--- src/rtl/fp_mul_seq_ctrl.sv ---
// fp_mul_seq_ctrl: sequential single-precision multiplier controller.
// Accepts operands over valid/ready, runs a shift-and-add mantissa loop of
// MAN_W+1 iterations, normalises and packs the product (truncating), and
// holds the result on a valid/ready output until it is taken.
module fp_mul_seq_ctrl #(
    parameter int EXP_W = 8,
    parameter int MAN_W = 23,
    parameter int BIAS  = 127
) (
    input  logic                 clk,
    input  logic                 rst,
    input  logic                 in_valid,
    output logic                 in_ready,
    input  logic [EXP_W+MAN_W:0] a,
    input  logic [EXP_W+MAN_W:0] b,
    output logic                 out_valid,
    input  logic                 out_ready,
    output logic [EXP_W+MAN_W:0] p,
    output logic                 overflow,
    output logic                 underflow,
    output logic                 invalid,
    output logic                 busy
);

    localparam int M  = MAN_W + 1;           // hidden-bit mantissa width
    localparam int EW = EXP_W + 2;           // signed working exponent width
    localparam int CW = $clog2(MAN_W + 2);   // iteration counter width
    localparam int TOP = EXP_W + MAN_W;      // sign bit index

    localparam logic signed [EW-1:0] EMAX = EW'((2 ** EXP_W) - 1);
    localparam logic [TOP:0] QNAN = {1'b0, {EXP_W{1'b1}}, 1'b1, {(MAN_W-1){1'b0}}};

    typedef enum logic [1:0] {
        S_IDLE = 2'd0,
        S_MUL  = 2'd1,
        S_NORM = 2'd2,
        S_DONE = 2'd3
    } state_t;

    state_t r_state;
    state_t w_next;

    // Operand unpack (combinational on the input port, used on accept)
    logic [EXP_W-1:0] w_ea, w_eb;
    logic [MAN_W-1:0] w_fa, w_fb;
    logic             w_a_zero, w_a_inf, w_a_nan;
    logic             w_b_zero, w_b_inf, w_b_nan;
    logic             w_nan_res, w_inf_res, w_zero_res, w_special;

    assign w_ea = a[TOP-1:MAN_W];
    assign w_eb = b[TOP-1:MAN_W];
    assign w_fa = a[MAN_W-1:0];
    assign w_fb = b[MAN_W-1:0];

    // Exponent 0 is zero (denormals flush); all-ones is inf or NaN by fraction.
    assign w_a_zero = (w_ea == '0);
    assign w_b_zero = (w_eb == '0);
    assign w_a_inf  = (&w_ea) & ~(|w_fa);
    assign w_b_inf  = (&w_eb) & ~(|w_fb);
    assign w_a_nan  = (&w_ea) &  (|w_fa);
    assign w_b_nan  = (&w_eb) &  (|w_fb);

    assign w_nan_res  = w_a_nan | w_b_nan | (w_a_inf & w_b_zero) | (w_b_inf & w_a_zero);
    assign w_inf_res  = ~w_nan_res & (w_a_inf | w_b_inf);
    assign w_zero_res = ~w_nan_res & ~w_inf_res & (w_a_zero | w_b_zero);
    assign w_special  = w_nan_res | w_inf_res | w_zero_res;

    // Working registers
    logic                 r_sign;
    logic signed [EW-1:0] r_exp;
    logic [M-1:0]         r_mcand;
    logic [M-1:0]         r_mplr;
    logic [2*M-1:0]       r_acc;
    logic [CW-1:0]        r_cnt;
    logic                 r_sp_nan, r_sp_inf, r_sp_zero;
    logic [TOP:0]         r_p;
    logic                 r_ovf, r_unf, r_inv;

    // One shift-and-add step: add into the upper half keeping the carry,
    // then the carry re-enters at the top as {carry, acc} shifts right.
    logic [M:0] w_sum;
    assign w_sum = {1'b0, r_acc[2*M-1:M]} + (r_mplr[0] ? {1'b0, r_mcand} : {(M+1){1'b0}});

    // Normalisation: a product in [2,4) has its leading one at the top bit.
    logic signed [EW-1:0] w_e_norm;
    logic [MAN_W-1:0]     w_frac;
    logic                 w_ovf, w_unf;

    assign w_e_norm = r_acc[2*M-1] ? (r_exp + EW'(1)) : r_exp;
    assign w_frac   = r_acc[2*M-1] ? r_acc[2*M-2:M] : r_acc[2*M-3:M-1];
    assign w_ovf    = ~w_e_norm[EW-1] & (w_e_norm >= EMAX);
    assign w_unf    = w_e_norm[EW-1] | (w_e_norm == '0);

    // State register
    always_ff @(posedge clk or posedge rst) begin
        if (rst) r_state <= S_IDLE;
        else     r_state <= w_next;
    end

    // Next-state logic
    always_comb begin
        w_next = r_state;
        case (r_state)
            S_IDLE: if (in_valid) w_next = w_special ? S_NORM : S_MUL;
            S_MUL:  if (r_cnt == CW'(MAN_W)) w_next = S_NORM;
            S_NORM: w_next = S_DONE;
            S_DONE: if (out_ready) w_next = S_IDLE;
            default: w_next = S_IDLE;
        endcase
    end

    // Handshake and status outputs decoded from state
    always_comb begin
        in_ready  = (r_state == S_IDLE);
        busy      = (r_state != S_IDLE);
        out_valid = (r_state == S_DONE);
    end

    // Datapath: operand latch, multiply loop, pack, flag hold/clear
    always_ff @(posedge clk or posedge rst) begin
        if (rst) begin
            r_sign    <= 1'b0;
            r_exp     <= '0;
            r_mcand   <= '0;
            r_mplr    <= '0;
            r_acc     <= '0;
            r_cnt     <= '0;
            r_sp_nan  <= 1'b0;
            r_sp_inf  <= 1'b0;
            r_sp_zero <= 1'b0;
            r_p       <= '0;
            r_ovf     <= 1'b0;
            r_unf     <= 1'b0;
            r_inv     <= 1'b0;
        end else begin
            case (r_state)
                S_IDLE: begin
                    if (in_valid) begin
                        r_sign    <= a[TOP] ^ b[TOP];
                        r_exp     <= EW'(w_ea) + EW'(w_eb) - EW'(BIAS);
                        r_mcand   <= {1'b1, w_fa};
                        r_mplr    <= {1'b1, w_fb};
                        r_acc     <= '0;
                        r_cnt     <= '0;
                        r_sp_nan  <= w_nan_res;
                        r_sp_inf  <= w_inf_res;
                        r_sp_zero <= w_zero_res;
                    end
                end
                S_MUL: begin
                    r_acc  <= {w_sum, r_acc[M-1:1]};
                    r_mplr <= r_mplr >> 1;
                    r_cnt  <= r_cnt + CW'(1);
                end
                S_NORM: begin
                    if (r_sp_nan) begin
                        r_p   <= QNAN;
                        r_inv <= 1'b1;
                    end else if (r_sp_inf) begin
                        r_p <= {r_sign, {EXP_W{1'b1}}, {MAN_W{1'b0}}};
                    end else if (r_sp_zero) begin
                        r_p <= {r_sign, {(EXP_W+MAN_W){1'b0}}};
                    end else if (w_ovf) begin
                        r_p   <= {r_sign, {EXP_W{1'b1}}, {MAN_W{1'b0}}};
                        r_ovf <= 1'b1;
                    end else if (w_unf) begin
                        r_p   <= {r_sign, {(EXP_W+MAN_W){1'b0}}};
                        r_unf <= 1'b1;
                    end else begin
                        r_p <= {r_sign, w_e_norm[EXP_W-1:0], w_frac};
                    end
                end
                S_DONE: begin
                    if (out_ready) begin
                        r_ovf <= 1'b0;
                        r_unf <= 1'b0;
                        r_inv <= 1'b0;
                    end
                end
                default: ;
            endcase
        end
    end

    assign p         = r_p;
    assign overflow  = r_ovf;
    assign underflow = r_unf;
    assign invalid   = r_inv;

endmodule

--- config.mk ---
export PLATFORM = asap7
export DESIGN_NAME = fp_mul_seq_ctrl
export DESIGN_NICKNAME = d
export VERILOG_FILES = /design/src/rtl/fp_mul_seq_ctrl.sv
export SDC_FILE = /design/constraint.sdc
export NUM_CORES = 1
export LEC_CHECK = 0
export BUFFER_PORTS_ARGS = -buffer_cell BUFx2_ASAP7_75t_R
export CAP_MARGIN = 10
export CORE_ASPECT_RATIO = 0.75
export CORE_MARGIN = 1.5
export CORE_UTILIZATION = 45
export CORNER = TC
export DETAILED_ROUTE_END_ITERATION = 10
export PLACE_DENSITY = 0.78
export SETUP_SLACK_MARGIN = 50.0
export SYNTH_ARGS = -nofsm -noshare
export SYNTH_HDL_FRONTEND = slang
export SYNTH_SLANG_ARGS = --single-unit
--- constraint.sdc ---
# times in ps, capacitances in fF
create_clock -name clk -period 620 [get_ports clk]
set_input_delay 62 -clock clk [delete_from_list [all_inputs] [get_ports clk]]
set_output_delay 62 -clock clk [all_outputs]
set_load 1 [all_outputs]
==> flow_summary.yaml, run 1 <==
synth:
  synth-seq-area-share: 0.3811
  synth_top_area_cell: "DFFASRHQNx1"
  ys_types: 39
  synth_top_area_frac: 0.3811
  yosysWarnings: 1
  syn-cell-area_um2: 128.3
  syn_area_per_cell_um2: 0.1383
  syn_inst: 928
  synth-seq-cells: 129
  synthTopCellsByArea: "DFFASRHQNx1, NAND2x1, OA211x2"
critical_path:
  worstSetupPathType: "reg -> reg"
  cp-start-kind: "flop"
  cp.arrival_ps: 558
  critical_path.startpoint: "r_mplr[0]"
  r2r_cells: 10
  ff2ff_setup_slack_ps: 141
  setup.worst_path.end: "r_acc[41]"
  critPathCaptureType: "flop"
  timing.rr.start: "r_mplr[0]"
  cp_max_fo: 37
  r2r-end: "r_acc[41]"
  cp.required_ps: 699
pwr:
  pwr-share-comb: 0.564
  p_seq_frac: 0.294
  p_int_mw: 1.037
  p_sw_frac: 0.4267
  vdd_drop_max_mv: 4.115
  power.density_mw_per_mm2: 12240
  switching_power_mw: 0.7720
  leakagePower_nw: 99.67
  clkPwrFrac: 0.143
finish:
  multi_input_area_um2: 70.32
  layout_common_cells: "DFFASRHQNx1, TIEHIx1, BUFx2, NAND2x1, INVx1"
  seq_area_um2: 48.90
  drive_above_1_share: 0.3394
  syn_to_final_growth_pct: 15.17
  fillers: 1415
  nets: 1219
  final_util: 0.5312
  diodes: 0
grt:
  grt_pass1_wl_um: 4466
  grt.total_usage: 0.08770
  grt_pass1_vias: 8569
  grt_max_degree: 77
  grt_overflow_total: 0
clock_tree:
  root_buffer: "BUFx4"
  cts.path.max_buffers: 2
  cts_tree: "built"
  path_clk_slew_ps: 16
  cts_buffers: 17
  clock_latency_ps: 87
  cts_setup_buffers: 0
  cts_hold_repair.buffers: 20
  cts.sinks: 129
  ctsResizeCount: 0
  htree_levels: 4
routing:
  wl_m2_um: 1141
  first_pass_iters: 4
  viasPerCell: 7.786
  routed_wl_um: 2874
  wl_m4_um: 357
  wl_per_cell_um: 2.274
  drc: 0
  vias: 9842
  wl_m3_um: 1302
  ant_nets: 0
  drt_iter0_drc: 354
placed_design:
  io_buffer_count: 105
  dp_hpwl_um: 2107
  place.gp.congestion: 0.5809
  post-place-ws_ps: 142.0
sta:
  fin_crit_ps: 479.3
  slew_violations: 0
  worst_slew_pin_slew_ps: 220.0
  holdWs_ps: 6.371
  fmaxAchievable_ghz: 2.086
  tns_ps: 0
  rsz0062_at_grt: "no"
  skew_ps: 6.349
  slew_headroom: 0.3124
  hold_viol_final: 0
  finalCritPeriodShare: 0.7731
  layout_setup_ws_ps: 140.7
  setup_viol: 0
floorplanning:
  dieHeight_um: 17.62
  dieArea_um2: 396.5
  core_um2: 278.2
  start_util: 0.4612
  pin_count: 106
  std_cell_rows: 53
  die_w_um: 22.50
run_status:
  status: "completed"
flow_run:
  max-cap-violations: 0
hold_path:
  holdCritPathClass: "in -> async"
-- worst max-delay path, cell delays in order, from the launching register on --
cell and delay (ps):
DFFASRHQNx1 64, BUFx3 62, NOR2x1 31, FAx1 57
NOR3x1 32, AO221x1 42, AND2x2 27, OA221x2 39
AO32x1 48, OR3x1 35, AO32x1 30
-- power groups by stage --
stage / registers [mW] / logic (mW) / clock network (mW)
2_1_floorplan: 0.477 / 0.958 / 0
6_report: 0.531 / 1.02 / 0.258
3_5_place_dp: 0.535 / 1.01 / 0
5_1_grt: 0.540 / 1.07 / 0.269
4_1_cts: 0.530 / 1.02 / 0.260
3_3_place_gp: 0.533 / 1.00 / 0
-- layout make-up --
type / count / area share
sequential: 129 / 0.3309
timing repair buffer: 138 / 0.06996
tie: 129 / 0.03818
inverter: 89 / 0.02654
clock buffer: 20 / 0.02674
clock inverter: 12 / 0.01085
multi-input combinational: 641 / 0.4759
tap: 106 / 0.02092
-- state kept, by name, summed over array words and instances (netlist names), 2 cells and up --
name     flops
p           32
r_acc       25
r_mcand     24
r_mplr      24
r_exp       10
r_cnt        5
r_state      2
-- Yosys cell counts (all sizes together) --
cell and instances:
AOI211 10, FA 6, AO32 24, AND4 17, AO31 1, AO21 43, AND3 21, OA31 1
DFFASRHQN 129, AND5 2, OA211 51, AOI22 8, OR4 12, BUF 68, OR2 26, NOR2 39
AOI221 1, OR5 12, XNOR2 28, OA221 1, AOI21 29, AO221 9, AND2 33, AO211 3
NOR3 4, TIEHI 1, OAI22 5, OA21 51, INV 89, OR3 31, NAND2 94, AO22 23
MAJ 10, OAI21 29, OA22 4, XOR2 13
-- cell families after synthesis --
kind of cell | Yosys count | share of synthesized area
xor+xnor | 41 | 0.05125
other cells | 1 | 0.0003409
buf+inv | 157 | 0.07045
simple gates | 291 | 0.2072
fa+ha+maj | 16 | 0.01977
compound gates | 293 | 0.2699
flops | 129 | 0.3811
-- worst min-delay path by stage --
| stage | startpoint | to | slack [ps] | cells after the start |
|---|---|---|---|---|
| detailed placement | p[31] | p[31] | 57 | 1 |
| floorplan | r_mplr[23] | r_mplr[23] | 54 | 1 |
| finish | rst | r_mplr[3] | 6 | 2 |
| global route | out_ready | r_state[1] | 4 | 3 |
| CTS | a[14] | r_mcand[14] | 0.8 | 2 |
| global placement | r_mplr[23] | r_mplr[23] | 56 | 1 |
-- routing by layer --
metal	GRT usage	vias to the layer above	part of all wire
M7	0	-	0
M1	-	3565	-
M4	0.03384	88	0.12
M5	0.02126	0	0.026
M6	0	0	0
M3	0.1582	669	0.45
M2	0.2180	5520	0.40
-- per-stage QoR --
stage	instances	instance area, µm²	total power, mW
global placement	1210	140.6	1.532
detailed placement	1210	140.6	1.546
floorplan	1056	133.9	1.435
CTS	1262	147.6	1.806
finish	1264	147.8	1.809
global route	1264	147.8	1.878
Note: power is estimated with default switching activity, not from simulation.
==> inputs of run 2 (changes only) <==
ABC_AREA = 1   (was unset)
PLACE_DENSITY = 0.8   (was 0.78)
clock period = 400 ps   (was 620 ps; I/O delays follow)
==> run 2 against run 1 <==
  * The run now ends with negative hold slack unresolved
  * Clock skew increased by 2.7 ps
  * Critical path depth increased by 2
  * Die area increased by 5.4%
  * Synthesized cell count increased by 15%
  * Sequential share of layout area decreased by 4.0 points
  * Critical endpoint is now p[28]
  * Largest cell class unchanged
  * Largest power group unchanged
==> flow_summary.yaml, run 2 <==
finish:
  final_common_cell: "BUFx2"
  drive_above_1_share: 0.3145
  largest_reg_flops: 32
  nets: 1492
  fillers: 1487
  layout_common_cells: "BUFx2, NOR2x1, DFFASRHQNx1, TIEHIx1, INVx1"
  instances_no_fill: 1541
  syn_to_final_growth_pct: 23.00
  diodes: 0
floorplanning:
  dieHeight_um: 18.08
  start_util: 0.4575
  core_um2: 298.3
  die_w_um: 23.11
  pin_count: 106
  dieArea_um2: 417.8
  std_cell_rows: 55
synth:
  synthXorXnorAreaFrac: 0.05288
  synthArstFlopShare: 1.000
  synth_top_area_frac: 0.3583
  synth-seq-cells: 129
  synthTopCellsByArea: "DFFASRHQNx1, NOR2x1, OAI21x1"
  ys_types: 31
  yosysWarnings: 1
  yosysMostFrequentCell: "NOR2x1"
  synth_compound_area_frac: 0.2393
  synth_flop_cell: "DFFASRHQNx1"
  synth-simple-area-share: 0.2713
  synth_top_area_cell: "DFFASRHQNx1"
  synthTopCellsByCount: "NOR2x1, INVx1, DFFASRHQNx1"
  syn-cell-area_um2: 136.5
  synth_comb_area_leader: "simple AND/OR/NAND/NOR gates"
  syn_inst: 1067
  synthAdderAreaFrac: 0.01090
  syn_area_per_cell_um2: 0.1279
  synth-seq-area-share: 0.3583
sta:
  tns_ps: 0
  skew_ps: 9.075
  worst_slew_pin_slew_ps: 245.3
  fin_crit_ps: 351.9
  holdWs_ps: -6.618
  hold_viol_final: 2
  slew_headroom: 0.2336
  setup_viol: 0
  slew_violations: 0
  layout_setup_ws_ps: 48.10
  fmaxAchievable_ghz: 2.842
  finalCritPeriodShare: 0.8798
  rsz0062_at_grt: "yes"
grt:
  grt_pass1_wl_um: 4786
  grt_pass1_vias: 9562
  grt_max_degree: 75
  grt.total_usage: 0.08768
  grt_overflow_total: 0
routing:
  viasPerCell: 6.890
  vias: 10617
  routed_wl_um: 3054
  wl_per_cell_um: 1.982
  wl_m4_um: 355
  drc: 0
  ant_nets: 0
  wl_m3_um: 1433
  first_pass_iters: 6
  wl_m2_um: 1180
  drt_iter0_drc: 316
clock_tree:
  root_buffer: "BUFx4"
  path_clk_slew_ps: 17
  cts.path.max_buffers: 2
  cts_buffers: 17
  cts.sinks: 129
  htree_levels: 4
  clock_latency_ps: 89
  cts_tree: "built"
flow_run:
  max-cap-violations: 0
critical_path:
  r2r_cells: 12
  critPathCaptureType: "flop"
  cp_max_fo: 7
  ff2ff_setup_slack_ps: 48
  cp.required_ps: 464
  cp-start-kind: "flop"
  critical_path.startpoint: "r_acc[47]"
  worstSetupPathType: "reg -> reg"
  r2r-end: "p[28]"
  cp.arrival_ps: 416
  timing.rr.start: "r_acc[47]"
placed_design:
  dp_hpwl_um: 2207
  post-place-ws_ps: 24.70
  dp.cells: 1390
  place.gp.congestion: 0.6134
  io_buffer_count: 105
pwr:
  power.density_mw_per_mm2: 16530
  leakagePower_nw: 123.2
  vdd_drop_max_mv: 6.566
hold_path:
  holdCritPathClass: "in -> async"
run_status:
  violations: "negative hold slack"
  status: "finished, violations left"
## run 2: area by class of cell
cell class | count | area [µm²] | area share
Multi-Input combinational cell | 766 | 79.85 | 0.4757
Sequential cell | 129 | 48.90 | 0.2913
Timing Repair Buffer | 243 | 19.27 | 0.1148
Inverter | 132 | 5.861 | 0.03492
Tie cell | 129 | 5.642 | 0.03361
Clock buffer | 19 | 3.645 | 0.02171
Tap cell | 110 | 3.208 | 0.01911
Clock inverter | 13 | 1.473 | 0.008773
## run 2: cell families (layout without fill, tap and decap cells)
kind of cell | Yosys count | count (layout)
AOI/OAI and AO/OA | 306 | 306
xor gates and xnor gates | 45 | 45
adders and majority gates | 8 | 8
buffers and inverters | 173 | 407
DFF | 129 | 129
other | 1 | 129
and+or+nand+nor | 405 | 407
## run 2: routing by layer
metal / vias to the layer above / track usage / share of wire
M1: 4038 / - / -
M2: 5769 / 0.2190 / 0.39
M3: 728 / 0.1662 / 0.47
M4: 82 / 0.02494 / 0.12
M5: 0 / 0.01944 / 0.028
M6: 0 / 0 / 0
M7: - / 0 / 0
## run 2: per-stage QoR
step	util	area, µm²	total power, mW
after detailed placement	0.5088	151.8	2.228
after floorplan	-	142.2	2.030
after global placement	0.5088	151.8	2.207
final	0.5627	167.9	2.775
after global routing	0.5627	167.9	2.879
after CTS	0.5511	164.4	2.683
## run 2: timing repair
item	4_1_cts	5_1_grt
resized for setup	8	24
setup buffers	12	23
pin swaps	9	32
hold endpoints to repair	115	4
endpoints found under the setup margin	33	44
hold buffers	77	3
cloned	4	0
## run 2: how the worst max path moves through the flow
stage	end	slack, ps	depth (start not counted)
after floorplan	p[0]	39	11
after global placement	p[12]	32	10
after detailed placement	p[8]	25	10
after CTS	p[28]	52	11
after global routing	p[26]	39	11
final	p[28]	48	12
## run 2: worst max-delay path, cell delays in order, from the launching register on
cell,delay (ps)
DFFASRHQNx1,68
BUFx3,29
XNOR2x2,41
OAI21x1,11
NOR2x1,15
NAND2x1,14
NOR2x1,14
NAND3x1,21
NOR2x1,22
NOR2x2,29
BUFx6f,34
NAND2x2,11
AOI21x1,13
## run 2: where the power goes
part	switching [mW]	leakage [nW]	total [mW]	internal, mW
Combinational	0.912	94.9	1.63	0.719
Sequential	0.161	21.3	0.759	0.598
Clock	0.179	6.95	0.385	0.206
==> inputs of run 3 (changes only) <==
==> constraint.sdc (replaced) <==
# times in ps, capacitances in fF
create_clock -name clk -period 400 [get_ports clk]
set_input_delay 0 -clock clk [delete_from_list [all_inputs] [get_ports clk]]
set_output_delay 0 -clock clk [all_outputs]
set_load 1 [all_outputs]
==> run 3 against run 2 <==
  * The run ends with max-slew violations unresolved
  * Largest power group unchanged
  * Non-clock buffer count increased by 132
  * Combinational power grew 2%
  * Critical endpoint is now p[13]
  * Wire length is 5.3% higher
==> flow_summary.yaml, run 3 (synthesis gave the netlist of run 2 again) <==
pwr:
  pwr-share-comb: 0.592
  leakagePower_nw: 130.8
  power_mw: 2.828
  p_int_mw: 1.575
  power.density_mw_per_mm2: 16080
  p_sw_frac: 0.4429
  vdd_drop_max_mv: 5.775
  clkPwrFrac: 0.139
  p_seq_frac: 0.270
  switching_power_mw: 1.253
finish:
  syn_to_final_growth_pct: 28.88
  instances_no_fill: 1672
  diodes: 0
  final_common_cell: "BUFx2"
  final_util: 0.5896
  nets: 1623
  drive_above_1_share: 0.3617
  largest_reg_flops: 32
  fillers: 1457
  post-route-cell-area_um2: 175.9
  layout_common_cells: "BUFx2, NOR2x1, DFFASRHQNx1, TIEHIx1, INVx1"
routing:
  drt_iter0_drc: 248
  routed_wl_um: 3216
  wl_m3_um: 1608
  wl_per_cell_um: 1.923
  ant_nets: 0
  vias: 11122
  viasPerCell: 6.652
  first_pass_iters: 4
  wl_m2_um: 1166
  drc: 0
  top_layer: "M5"
  wl_m4_um: 336
clock_tree:
  cts.sinks: 129
  cts.path.max_buffers: 2
  clock_latency_ps: 86
  htree_levels: 4
  cts_buffers: 17
  path_clk_slew_ps: 17
  cts_tree: "built"
  root_buffer: "BUFx4"
critical_path:
  timing.critical_path.max_delay_family: "simple AND/OR/NAND/NOR gates"
  cp.required_ps: 464
  cp-start-kind: "flop"
  worstSetupPathType: "reg -> reg"
  slowest_delay_ps: 69
  critPathCaptureType: "flop"
  cp.arrival_ps: 415
  cpMaxStageDelayCell: "DFFASRHQNx1"
  critPathBufInv: 0
  cp_max_fo: 11
  path_common_cell: "NAND2x2"
  cp_cell_sequence: "NOR2x2 -> NAND2x2 -> NOR2x2 -> AND3x4 -> NAND2x2 -> XNOR2x2 -> AOI21x1 -> NAND2x2 -> OAI21x1"
grt:
  grt_pass1_vias: 10410
  grt_max_degree: 117
  grt.total_usage: 0.09318
  grt_pass1_wl_um: 5102
  grt_overflow_total: 0
run_status:
  violations: "max-slew violations"
  status: "finished, violations left"
floorplanning:
  core_um2: 298.3
  std_cell_rows: 55
  die_w_um: 23.11
  pin_count: 106
  dieArea_um2: 417.8
  start_util: 0.4575
  dieHeight_um: 18.08
flow_run:
  max-cap-violations: 0
sta:
  fmaxAchievable_ghz: 2.848
  worst_slew_pin_slew_ps: 344.4
  layout_setup_ws_ps: 48.89
  rsz0062_at_grt: "yes"
  tns_ps: 0
  hold_viol_final: 0
  slew_headroom: -0.07615
  slew_violations: 30
  finalCritPeriodShare: 0.8778
  setup_viol: 0
  holdWs_ps: 3.619
  skew_ps: 6.370
  fin_crit_ps: 351.1
placed_design:
  placed_cell_area_um2: 152.0
  dp_hpwl_um: 2221
  place.gp.congestion: 0.5827
  post-place-ws_ps: 23.67
  io_buffer_count: 105
  dp.cells: 1392
hold_path:
  holdCritPathClass: "in -> reg"
==> run 3: area by class of cell <==
cell class | count | area (µm²) | share of cell area
Inverter | 132 | 5.890 | 0.03349
Clock buffer | 19 | 3.747 | 0.02130
Tie cell | 129 | 5.642 | 0.03208
Sequential cell | 129 | 48.90 | 0.2780
Clock inverter | 13 | 1.268 | 0.007212
Tap cell | 110 | 3.208 | 0.01824
Timing Repair Buffer | 375 | 28.52 | 0.1621
Multi-Input combinational cell | 765 | 78.70 | 0.4475
==> run 3: layer usage <==
layer,GRT usage,vias up
M1,-,4299
M2,0.2159,5966
M3,0.1913,759
M4,0.02170,98
M5,0.02468,0
M6,0,0
M7,0,-
==> run 3: path summary, 6_finish.rpt <==
check | startpoint | to | slack [ps] | cells after the start
worst max-delay path | r_acc[47] | p[13] | 49 | 9
worst min-delay path | b[29] | r_exp[7] | 4 | 5
worst max register to register | r_acc[47] | p[13] | 49 | 9
worst min register to register | p[31] | p[31] | 58 | 1
max in group asynchronous | rst | r_acc[34] | 263 | 7
min in group asynchronous | rst | r_mplr[14] | 11 | 7
==> run 3: what timing repair did <==
item / CTS / global route
gates resized for setup: 3 / 12
setup buffers: 6 / 15
cloned: 1 / 1
hold endpoints to repair: 196 / 2
hold buffers: 223 / 2
endpoints found under the setup margin: 43 / 73
pin swaps: 3 / 12
==> run 3: power by group through the flow <==
stage / clock [mW] / combinational (mW) / sequential (mW)
final: 0.392 / 1.67 / 0.762
after global routing: 0.407 / 1.75 / 0.772
after CTS: 0.396 / 1.62 / 0.761
after detailed placement: 0 / 1.46 / 0.771
after global placement: 0 / 1.44 / 0.767
after floorplan: 0 / 1.29 / 0.744
==> run 3: worst min-delay path: stages <==
cell	delay [ps]
BUFx2	19
NAND2x1	17
FAx1	19
XNOR2x2	29
AO21x1	19
